`config.mk`:
```
export PLATFORM = ihp-sg13g2
export DESIGN_NAME = crc_recv_flat
export DESIGN_NICKNAME = d
export VERILOG_FILES = /design/src/rtl/crc_recv_if.sv /design/src/rtl/crc_recv.sv /design/src/flat_wrapper.sv
export SDC_FILE = /design/constraint.sdc
export NUM_CORES = 1
export LEC_CHECK = 0
export BUFFER_PORTS_ARGS = -buffer_cell sg13g2_buf_2
export CORE_ASPECT_RATIO = 1.25
export CORE_MARGIN = 24
export CORE_UTILIZATION = 53
export CTS_CLUSTER_DIAMETER = 80
export CTS_CLUSTER_SIZE = 7
export DETAILED_ROUTE_END_ITERATION = 10
export HOLD_SLACK_MARGIN = 0.02
export PLACE_DENSITY = 0.89
export SETUP_SLACK_MARGIN = 0.2
export SLEW_MARGIN = 20
export SYNTH_ARGS = -nofsm -noshare
export SYNTH_HDL_FRONTEND = slang
export SYNTH_SLANG_ARGS = --single-unit
```
`constraint.sdc`:
```
create_clock -name axis_aclk -period 3.3 [get_ports axis_aclk]
set_clock_uncertainty 0.2 [all_clocks]
set_input_delay 0.66 -clock axis_aclk [delete_from_list [all_inputs] [get_ports axis_aclk]]
set_output_delay 0.66 -clock axis_aclk [all_outputs]
set_load 0.05 [all_outputs]
```
`src/rtl/crc_recv_if.sv`:
```
// Word stream into the CRC receiver and the forwarded-payload / frame-status stream out of it.
interface crc_recv_if #(
   parameter int DATA_WIDTH = 32
);
   logic [DATA_WIDTH-1:0] data_in;
   logic                  data_in_valid;
   logic [DATA_WIDTH-1:0] data_out;
   logic                  data_out_valid;
   logic                  frame_done;
   logic                  crc_ok;
   logic                  crc_err;
   logic                  busy;

   modport master (
      output data_in, data_in_valid,
      input  data_out, data_out_valid, frame_done, crc_ok, crc_err, busy
   );

   modport slave (
      input  data_in, data_in_valid,
      output data_out, data_out_valid, frame_done, crc_ok, crc_err, busy
   );
endinterface

```
`src/rtl/crc_recv.sv`:
```
// CRC-32 frame receiver: forwards FRAME_LEN payload words, checks the trailing CRC word,
// pulses pass/fail per frame and keeps a saturating failed-frame count.
module crc_recv #(
   parameter int          DATA_WIDTH = 32,
   parameter int          FRAME_LEN  = 4,
   parameter logic [31:0] POLY       = 32'h04C11DB7,
   parameter logic [31:0] CRC_INIT   = 32'hFFFFFFFF
) (
   input  logic        axis_aclk,
   input  logic        axis_aresetn,
   crc_recv_if.slave   bus,
   input  logic        clear_errs,
   output logic [15:0] err_count
);

   typedef enum logic [1:0] {IDLE, DATA, CRCW} state_t;

   localparam logic [15:0] LAST_IDX = 16'(FRAME_LEN - 1);

   state_t                state_q, state_d;
   logic [31:0]           crc_q, crc_d;
   logic [15:0]           cnt_q, cnt_d;
   logic [DATA_WIDTH-1:0] dout_q, dout_d;
   logic                  dv_q, dv_d;
   logic                  done_q, done_d;
   logic                  ok_q, ok_d;
   logic                  err_q, err_d;
   logic [15:0]           errcnt_q, errcnt_d;

   // MSB-first bit-serial CRC update, fully unrolled.
   function automatic logic [31:0] crc_step(input logic [31:0] crc, input logic [31:0] w);
      logic [31:0] c;
      logic        fb;
      c = crc;
      for (int unsigned k = 0; k < 32; k++) begin
         fb = c[31] ^ w[31 - k];
         c  = {c[30:0], 1'b0} ^ (fb ? POLY : '0);
      end
      return c;
   endfunction

   always_ff @(posedge axis_aclk or negedge axis_aresetn) begin
      if (!axis_aresetn) begin
         state_q  <= IDLE;
         crc_q    <= CRC_INIT;
         cnt_q    <= '0;
         dout_q   <= '0;
         dv_q     <= 1'b0;
         done_q   <= 1'b0;
         ok_q     <= 1'b0;
         err_q    <= 1'b0;
         errcnt_q <= '0;
      end else begin
         state_q  <= state_d;
         crc_q    <= crc_d;
         cnt_q    <= cnt_d;
         dout_q   <= dout_d;
         dv_q     <= dv_d;
         done_q   <= done_d;
         ok_q     <= ok_d;
         err_q    <= err_d;
         errcnt_q <= errcnt_d;
      end
   end

   always_comb begin
      state_d  = state_q;
      crc_d    = crc_q;
      cnt_d    = cnt_q;
      dout_d   = dout_q;
      dv_d     = 1'b0;
      done_d   = 1'b0;
      ok_d     = 1'b0;
      err_d    = 1'b0;
      errcnt_d = errcnt_q;

      case (state_q)
         IDLE: begin
            if (bus.data_in_valid) begin
               crc_d   = crc_step(crc_q, bus.data_in);
               cnt_d   = 16'd1;
               dout_d  = bus.data_in;
               dv_d    = 1'b1;
               state_d = (FRAME_LEN == 1) ? CRCW : DATA;
            end
         end
         DATA: begin
            if (bus.data_in_valid) begin
               crc_d  = crc_step(crc_q, bus.data_in);
               cnt_d  = cnt_q + 16'd1;
               dout_d = bus.data_in;
               dv_d   = 1'b1;
               if (cnt_q == LAST_IDX) state_d = CRCW;
            end
         end
         CRCW: begin
            // Comparing against the running CRC is equivalent to a zero residue.
            if (bus.data_in_valid) begin
               done_d  = 1'b1;
               ok_d    = (bus.data_in == crc_q);
               err_d   = (bus.data_in != crc_q);
               crc_d   = CRC_INIT;
               cnt_d   = '0;
               state_d = IDLE;
            end
         end
         default: state_d = IDLE;
      endcase

      if (clear_errs)
         errcnt_d = '0;
      else if (err_d && (errcnt_q != 16'hFFFF))
         errcnt_d = errcnt_q + 16'd1;
   end

   assign bus.data_out       = dout_q;
   assign bus.data_out_valid = dv_q;
   assign bus.frame_done     = done_q;
   assign bus.crc_ok         = ok_q;
   assign bus.crc_err        = err_q;
   assign bus.busy           = (state_q != IDLE);
   assign err_count          = errcnt_q;

endmodule

```
`src/flat_wrapper.sv`:
```
// flat-port wrapper written by rule: the top's interface ports become plain ports
module crc_recv_flat 
#(
   parameter int          DATA_WIDTH = 32,
   parameter int          FRAME_LEN  = 4,
   parameter logic [31:0] POLY       = 32'h04C11DB7,
   parameter logic [31:0] CRC_INIT   = 32'hFFFFFFFF
)
  (axis_aclk, axis_aresetn, clear_errs, err_count, bus_data_in, bus_data_in_valid, bus_data_out, bus_data_out_valid, bus_frame_done, bus_crc_ok, bus_crc_err, bus_busy);
  crc_recv_if #(.DATA_WIDTH(DATA_WIDTH)) bus_i ();
  input  logic axis_aclk;
  input  logic axis_aresetn;
  input  logic clear_errs;
  output logic [15:0] err_count;
  input wire logic [$bits(bus_i.data_in)-1:0] bus_data_in;
  input wire logic [$bits(bus_i.data_in_valid)-1:0] bus_data_in_valid;
  output wire logic [$bits(bus_i.data_out)-1:0] bus_data_out;
  output wire logic [$bits(bus_i.data_out_valid)-1:0] bus_data_out_valid;
  output wire logic [$bits(bus_i.frame_done)-1:0] bus_frame_done;
  output wire logic [$bits(bus_i.crc_ok)-1:0] bus_crc_ok;
  output wire logic [$bits(bus_i.crc_err)-1:0] bus_crc_err;
  output wire logic [$bits(bus_i.busy)-1:0] bus_busy;
  assign bus_i.data_in = bus_data_in;
  assign bus_i.data_in_valid = bus_data_in_valid;
  assign bus_data_out = bus_i.data_out;
  assign bus_data_out_valid = bus_i.data_out_valid;
  assign bus_frame_done = bus_i.frame_done;
  assign bus_crc_ok = bus_i.crc_ok;
  assign bus_crc_err = bus_i.crc_err;
  assign bus_busy = bus_i.busy;
  crc_recv #(.DATA_WIDTH(DATA_WIDTH), .FRAME_LEN(FRAME_LEN), .POLY(POLY), .CRC_INIT(CRC_INIT)) u_core (.axis_aclk(axis_aclk), .axis_aresetn(axis_aresetn), .bus(bus_i), .clear_errs(clear_errs), .err_count(err_count));
endmodule
```
==> run metrics, run 1 <==
status complete, but fails checks; failing checks max-fanout violations; Sum Neg Setup Slack 0 ps; most frequent cell after synthesis xnor2_1; share of post-route cells with drive strength above 1 between 10% and 20%; worst hold slack 93.5 ps; hold crit path type reg2reg; clock-pin slew on the worst setup and hold paths 30 ps; Metal3 usage 10.8%; XOR/XNOR Fraction of Synth Area 36.6%; post-synthesis compound-gate area fraction ~4%; depth of the CTS H-tree 4; register area share after synthesis between 40 and 50%; Root Driver buf_8; CP endpoint kind flop; worst setup path class in2reg; Global Route Metal4 Usage 0.818%; area of all sequential standard cells between 0.004 and 0.005 mm²; worst slew pin tran about 310 ps; clock latency on the worst-skew pair 300 ps; GRT Total Usage between 8 and 9%; tap cells 0; max-fanout violation count 1; number of synthesis warnings 1; Post-Syn Instances roughly 660; Metal3 WL post-DR slightly above 9 mm; wire per inst 30.2 µm; final net count between 800 and 900; CTS resizes 0; core footprint 0.0217 mm²; flops & latches, synth around 100; DR WL Metal4 1.65 mm; CTS tree built; Starting Density 54.4%; number of global-route vias before repair between 5000 and 6000; Slew HR between 80% and 90%; DRT Metal2 WL around 14 mm; top cells by count, synth xnor2_1 (228), dfrbpq_1 (102), xor2_1 (70); top cells by area, synth dfrbpq_1 (42%), xnor2_1 (28%), xor2_1 (8.6%); first-pass GRT wire length between 30 and 40 mm; Initial DRC Count 375; simple-gate share of the synthesized area roughly 9.9%; final antenna-violating net count 0; RePlAce Congestion between 0.6 and 0.7; Critical Path RT 3270 ps; IO Count 89; DRT Pass-1 Iters 4; Syn Nets 694; final core utilization 63.9%; Netlist cell types 24; GRT overflow 0; Worst Path Arrival 2970 ps; placed cells around 800; Tmin final 3000 ps; fin cells around 840; syn_area_per_cell around 18 µm²; fin. max-slew vios 0; multi-input logic area between 0.006 and 0.007 mm²; drt drc 0; post-synthesis mux area share approximately 5.1%; FILL cells 1015; post-DP HPWL 20.3 mm; leading area contributor after synthesis dfrbpq_1; Die Y-Extent 215 µm; total routed wirelength 25.3 mm; crit path max fanout 6; layer with the highest usage Metal2; routed vias 5117; vias per inst ~6; Post-Syn Area about 0.012 mm²; final clock period utilization by the worst path 90.9%; IO Port Bufs about 90; Antenna Diode Count 0; setup violators final 0; Area Overhead vs Synth 17.5%; post-synth top area share a little over two fifths; initial antenna violation count 0; pin count of the biggest net entering global routing 17; number of max-cap violations 0; num rows 43; Max Fclk between 300 and 400 MHz; Metal2 usage between 20% and 30%; Clock Sinks ~100; RSZ-0062 raised after global routing false; die area 0.0390 mm²; Setup crit start kind input pin; largest family of logic cells by synthesized area XOR/XNOR gates; CTS Buffer Depth 2; prevailing post-synth register cell dfrbpq_1; number of buffers created by CTS 17; die width roughly 180 µm; final hold violations 0
==> metal layers <==
metal	up-vias	part of all wire (%)
Metal3	205	36
Metal2	2364	57
Metal4	0	6.5
Metal1	2548	-
Metal5	-	0
==> path summary, 6_finish.rpt <==
check                            startpoint                 endpoint  slack [ps]  depth (start not counted)
max                         bus_data_in[27]         u_core.crc_q[22]         300                         13
min in group asynchronous      axis_aresetn   u_core.bus.data_out[6]         370                          1
max reg2reg                u_core.crc_q[27]         u_core.crc_q[22]         470                         12
min reg2reg                 u_core.crc_q[3]          u_core.crc_q[3]          90                          2
max in group asynchronous      axis_aresetn  u_core.bus.data_out[23]        1750                          4
min                         u_core.crc_q[3]          u_core.crc_q[3]          90                          2
==> placed cells by master (no fill, tap or decap) <==
| cell type | n |
|---|---|
| a21o_1 | 7 |
| a21oi_1 | 3 |
| a22oi_1 | 2 |
| and2_1 | 7 |
| and3_1 | 2 |
| and4_1 | 1 |
| buf_1 | 86 |
| buf_16 | 16 |
| buf_2 | 90 |
| buf_8 | 1 |
| dfrbpq_1 | 102 |
| inv_1 | 22 |
| mux2_1 | 33 |
| nand2_1 | 47 |
| nand2b_1 | 2 |
| nand3_1 | 10 |
| nand4_1 | 7 |
| nor2_1 | 37 |
| nor2b_1 | 1 |
| nor3_1 | 9 |
| nor4_1 | 14 |
| o21ai_1 | 37 |
| or2_1 | 1 |
| or3_1 | 1 |
| xnor2_1 | 228 |
| xor2_1 | 70 |
==> cell families after synthesis <==
| group | Yosys count |
|---|---|
| buffers and inverters | 37 |
| multiplexers | 33 |
| AND/OR/NAND/NOR | 139 |
| AO/OA/AOI/OAI | 49 |
| XOR/XNOR | 298 |
| flip-flops | 102 |
==> worst max-delay path: stages <==
cell     delay (ps)
buf_2            70
xnor2_1         100
buf_1           240
xnor2_1         230
buf_1           200
xnor2_1         160
xor2_1          290
xnor2_1         220
xnor2_1         170
xnor2_1         240
xnor2_1         170
xnor2_1         120
o21ai_1         100
==> sequential cells by signal, indices dropped and copies added, names as in the netlist <==
signal and flops:
u_core.bus.crc_ok 1, u_core.err_count 16, u_core.state_q 2, u_core.bus.frame_done 1
u_core.bus.data_out 32, u_core.crc_q 32, u_core.cnt_q 16, u_core.bus.data_out_valid 1
u_core.bus.crc_err 1
==> area by class of cell <==
class / instances / share of cell area [%]
repair buffers: 176 / 10.4
inverters: 12 / 0.471
flip-flops and latches: 102 / 36.0
multi-input cells: 519 / 47.3
clock buffers: 17 / 5.40
clock inverters: 10 / 0.393
==> what timing repair did <==
item	4_1_cts	5_1_grt
hold buffers	0	0
setup endpoints to repair	0	7
setup buffers	0	7
==> metrics by stage <==
stage	area [µm²]	setup WS [ps]
2_1_floorplan	11800	110
3_3_place_gp	13000	81.8
3_5_place_dp	13000	37.4
4_1_cts	13800	315
5_1_grt	13900	184
6_report	13900	302
Power of run 1 is not shown: default switching activity piles up to over one toggle a cycle in this logic, so the estimate is an artifact.
==> run 2: changes to the inputs <==
- CORE_UTILIZATION: 53 -> 59
- PLACE_DENSITY: 0.89 -> 0.93
- clock period: 3.3 -> 2.95 ns (I/O delays scaled with it)
==> run metrics, run 2 (synthesized netlist as in run 1, its figures left out) <==
status complete, but fails checks; failing checks max-fanout violations, negative setup slack; die area 0.0360 mm² (-7.7%); initial antenna violation count 0 (unchanged); post-DP HPWL 21.9 mm (+8.1%); max-fanout violation count 1 (unchanged); core footprint 0.0196 mm² (-9.8%); GRT Total Usage 11.4% (+2.8 points); RSZ-0062 raised after global routing true; post-cts hold buffer count 0 (unchanged); Crit path max-delay family XOR/XNOR gates; IO Port Bufs 88 (unchanged); Most common cell on crit path xnor2_1; num rows 41 (-4.7%); final core utilization 77.1% (+13 points); worst slew pin tran 351 ps (+36.1 ps); Die Y-Extent 206 µm (-4.1%); Critical Path RT 2890 ps (-380 ps); worst setup path class in2reg; final clock period utilization by the worst path 109%; final net count 995 (+15%); Setup crit start kind input pin; wire per inst 36.2 µm (+20%); share of post-route cells with drive strength above 1 16.0% (+3.2 points); crit path cell chain buf_16, xnor2_1, buf_1, xnor2_1, buf_1, xnor2_1, buf_2, xnor2_1, xor2_1, buf_1, xnor2_1, xnor2_1, buf_2, xor2_1, xnor2_1, xnor2_1, o21ai_1; reg2reg start u_core.crc_q[28]; tap cells 0 (unchanged); clock-pin slew on the worst setup and hold paths 30 ps (about the same); RePlAce Congestion 0.565 (-5.8%); Slew HR 86.0% (-1.4 points); max incr delay on CP 320 ps (+30 ps); R2R Setup Slk -180 ps (-650 ps); Max Fclk a little over 300 MHz; Post-Place Setup Slack -300 ps (-337 ps); CP endpoint kind flop; clock latency on the worst-skew pair 310 ps (about the same); Sum Neg Setup Slack -1940 ps (-1940 ps); depth of the CTS H-tree 4 (unchanged); number of buffers created by CTS 17 (unchanged); FILL cells 644 (-37%); most frequent cells in the layout xnor2_1 (228), buf_1 (169), buf_2 (130); drt drc 0 (unchanged); IO Count 89 (unchanged); slowest CP cell xor2_1; setup violators final 21 (+21); pin count of the biggest net entering global routing 17 (unchanged); worst reg-to-reg path cell count 16 (+4); Tmin final ~3200 ps; Worst Path Arrival 3160 ps (+190 ps); CTS tree built; RR Endpoint u_core.crc_q[27]; Final WS setup -266 ps (-568 ps); DRT Pass-1 Iters 5 (+1); most common cell after layout, fill and taps aside xnor2_1; CTS Buffer Depth 2 (unchanged); Hold Path End u_core.crc_q[18]; Clock Sinks 102 (unchanged); HP Start u_core.crc_q[18]; Antenna Diode Count 0 (unchanged); fin. max-slew vios 0 (unchanged); Area Overhead vs Synth 27.8%; routed vias 6634 (+30%); hold crit path type reg2reg; total routed wirelength 35.0 mm (+38%); final antenna-violating net count 0 (unchanged); vias per inst 6.86 (+12%); crit path max fanout 3 (-3); Root Driver buf_8; number of max-cap violations 0 (unchanged); Starting Density 60.3% (+5.9 points); Initial DRC Count 653 (+74%); number of global-route vias before repair 5856 (+15%); die width 175 µm (-3.8%); GRT overflow 0 (unchanged); Hold Crit Depth 2 (unchanged); fin cells 967 (+16%); first-pass GRT wire length 45.4 mm (+23%); placed cells 843 (+5.1%); Crit path buffers/inverters 6 (+3); final hold violations 0 (unchanged)
-- run 2: worst register-to-register path, stage by stage, from the launching register on --
cell,delay (ps)
dfrbpq_1,230
xnor2_1,170
buf_1,120
xnor2_1,130
buf_1,120
xnor2_1,100
buf_2,130
xnor2_1,190
xor2_1,320
buf_1,140
xnor2_1,150
xnor2_1,230
buf_2,180
xor2_1,160
xnor2_1,130
xnor2_1,110
o21ai_1,150
-- run 2: timing repair --
| action | in CTS | in global routing |
|---|---|---|
| pin swaps | 22 | 67 |
| setup buffers | 40 | 57 |
| setup endpoints to repair | 26 | 31 |
| gates resized for setup | 3 | 25 |
-- run 2: final cells by class --
cell class	count	area, µm²	share of cell area, %
repair buffers	307	2660	17.6
clock inverters	10	54.4	0.361
multi-input cells	519	6560	43.5
flip-flops and latches	102	5000	33.1
clock buffers	17	749	4.97
inverters	12	65.3	0.433
-- run 2: how the worst max path moves through the flow --
| stage | startpoint | endpoint | slack (ps) | cells after the start |
|---|---|---|---|---|
| final | bus_data_in[28] | u_core.crc_q[27] | -270 | 17 |
| after global routing | bus_data_in[28] | u_core.crc_q[27] | -300 | 17 |
| after CTS | bus_data_in[28] | u_core.crc_q[26] | 210 | 16 |
| after detailed placement | bus_data_in[31] | u_core.crc_q[13] | -300 | 13 |
| after global placement | bus_data_in[29] | u_core.crc_q[13] | -130 | 13 |
| after floorplan | bus_data_in[29] | u_core.crc_q[6] | -150 | 11 |
-- run 2: routing by layer --
metal   wire length, µm  track usage (%)
Metal2            16200             30.9
Metal4             6660             3.90
Metal3            12000             13.4
Metal5               75                0
-- run 2: through the flow --
step                hold WS [ps]  instance area, µm²
floorplan                   72.0               11800
global placement            81.6               13300
detailed placement          87.1               13300
finish                      94.5               15100
global route                 119               15100
CTS                         98.2               14500
Power of run 2 is left out for the same reason.
==> run 3: changes to the inputs <==
- PLACE_DENSITY: 0.93 -> default
- PLACE_DENSITY_LB_ADDON: default -> 0.12
==> run metrics, run 3 (synthesized netlist as in run 1, its figures left out) <==
post-cts hold buffer count 0 (unchanged); worst setup path class in2reg; post-DP HPWL 20.4 mm (-6.9%); FILL cells 822 (+28%); number of global-route vias before repair 5458 (-6.8%); RePlAce Congestion 0.568 (+0.55%); IO Port Bufs 88 (unchanged); CTS Buffer Depth 2 (unchanged); Initial DRC Count 378 (-42%); Tmin final 2840 ps (-381 ps); clock latency on the worst-skew pair 310 ps (about the same); Critical Path RT 2920 ps (+30 ps); final antenna-violating net count 0 (unchanged); status complete, but fails checks; Slew HR 85.5% (-0.49 points); vias per inst 5.88 (-14%); Worst Path Arrival 2810 ps (-350 ps); CP endpoint kind flop; clock-pin slew on the worst setup and hold paths 30 ps (about the same); crit path max fanout 3 (unchanged); first-pass GRT wire length 38.0 mm (-16%); routed vias 5470 (-18%); Root Driver buf_8; Metal3 WL post-DR 10.2 mm (-15%); GRT Total Usage 9.31% (-2.1 points); most common cell after layout, fill and taps aside xnor2_1; pin count of the biggest net entering global routing 17 (unchanged); GRT overflow 0 (unchanged); setup violators final 0 (-100%); die area 0.0360 mm² (unchanged); fin. max-slew vios 0 (unchanged); wire per inst 27.7 µm (-24%); tap cells 0 (unchanged); share of post-route cells with drive strength above 1 14.7% (-1.3 points); failing checks max-fanout violations; Antenna Diode Count 0 (unchanged); RSZ-0062 raised after global routing true; number of max-cap violations 0 (unchanged); DRT Metal2 WL 14.4 mm (-12%); Die Y-Extent 206 µm (unchanged); Post-Place Setup Slack -212 ps (+87.6 ps); final clock period utilization by the worst path 96.1% (-13 points); final hold violations 0 (unchanged); Max Fclk 353 MHz (+13%); max incr delay on CP 230 ps (-90 ps); Clock Sinks 102 (unchanged); worst slew pin tran 363 ps (+12.2 ps); DR WL Metal4 1.21 mm (-82%); R2R Setup Slk 250 ps (+430 ps); total routed wirelength 25.7 mm (-26%); number of buffers created by CTS 17 (unchanged); num rows 41 (unchanged); Starting Density 60.3% (unchanged); drt drc 0 (unchanged); Area Overhead vs Synth 24.6%; core footprint 0.0196 mm² (unchanged); Final WS setup 114 ps (+381 ps); slowest CP cell xor2_1; initial antenna violation count 0 (unchanged); final net count 959 (-3.6%); CTS tree built; max-fanout violation count 1 (unchanged); hold crit path type reg2reg; Most common cell on crit path xnor2_1; crit path cell chain buf_16, xnor2_1, buf_1, xnor2_1, buf_1, xnor2_1, xnor2_1, buf_1, xnor2_1, xnor2_1, xor2_1, buf_1, buf_2, xnor2_1, buf_1, xnor2_1, o21ai_1; Setup crit start kind input pin; IO Count 89 (unchanged); most frequent cells in the layout xnor2_1 (228), buf_1 (151), buf_2 (113); die width 175 µm (unchanged); DRT Pass-1 Iters 5 (unchanged); depth of the CTS H-tree 4 (unchanged)
-- run 3: changes by cell type in the layout (fill, tap and decap cells not counted), sizes merged --
cell  delta
buf     -36
-- run 3: repair_timing --
| action | CTS | global route |
|---|---|---|
| endpoints found under the setup margin | 14 | 25 |
| pin swaps | 7 | 35 |
| resized for setup | 0 | 10 |
| setup buffers | 15 | 38 |
| hold endpoints to repair | 0 | 0 |
-- run 3: layer usage --
metal / share of wire, % / GRT usage, % / vias to the layer above
Metal1: - / - / 2754
Metal2: 56 / 25.1 / 2546
Metal3: 40 / 13.2 / 168
Metal4: 4.7 / 0.461 / 2
Metal5: 0.0039 / 0 / -
-- run 3: layout make-up --
class,count,area [µm²],share of cell area (%)
inverter,12,65.3,0.444
timing repair buffer,271,2280,15.5
clock inverter,10,54.4,0.370
clock buffer,17,749,5.09
multi-input combinational,519,6560,44.6
sequential,102,5000,34.0
-- run 3: critical path: cells and delay by family --
| kind | cells | cell delay, ps |
|---|---|---|
| xor gates and xnor gates | 9 | 1330 |
| buffers and inverters | 7 | 780 |
| AOI/OAI and AO/OA | 1 | 110 |
-- run 3: final timing paths --
| path | from | end | cells after the start |
|---|---|---|---|
| max reg2reg | u_core.crc_q[29] | u_core.crc_q[28] | 16 |
| min in group asynchronous | axis_aresetn | u_core.bus.data_out[25] | 1 |
| max in group asynchronous | axis_aresetn | u_core.err_count[10] | 4 |
| max | bus_data_in[29] | u_core.crc_q[28] | 17 |
| min reg2reg | u_core.crc_q[26] | u_core.crc_q[26] | 2 |
| min | u_core.crc_q[26] | u_core.crc_q[26] | 2 |
-- run 3: stage by stage --
stage               std cells  cell area (µm²)  TNS, ps  hold WS (ps)  util [%]
floorplan                 658            11800     -860          72.0         -
global placement          851            13400    -1340          81.6      68.5
detailed placement        851            13400    -3170          86.0      68.5
CTS                       893            14300        0          94.0      73.2
global route              931            14700    -20.5           110      75.2
finish                    931            14700        0          92.8      75.2
Power of run 3 is left out for the same reason.
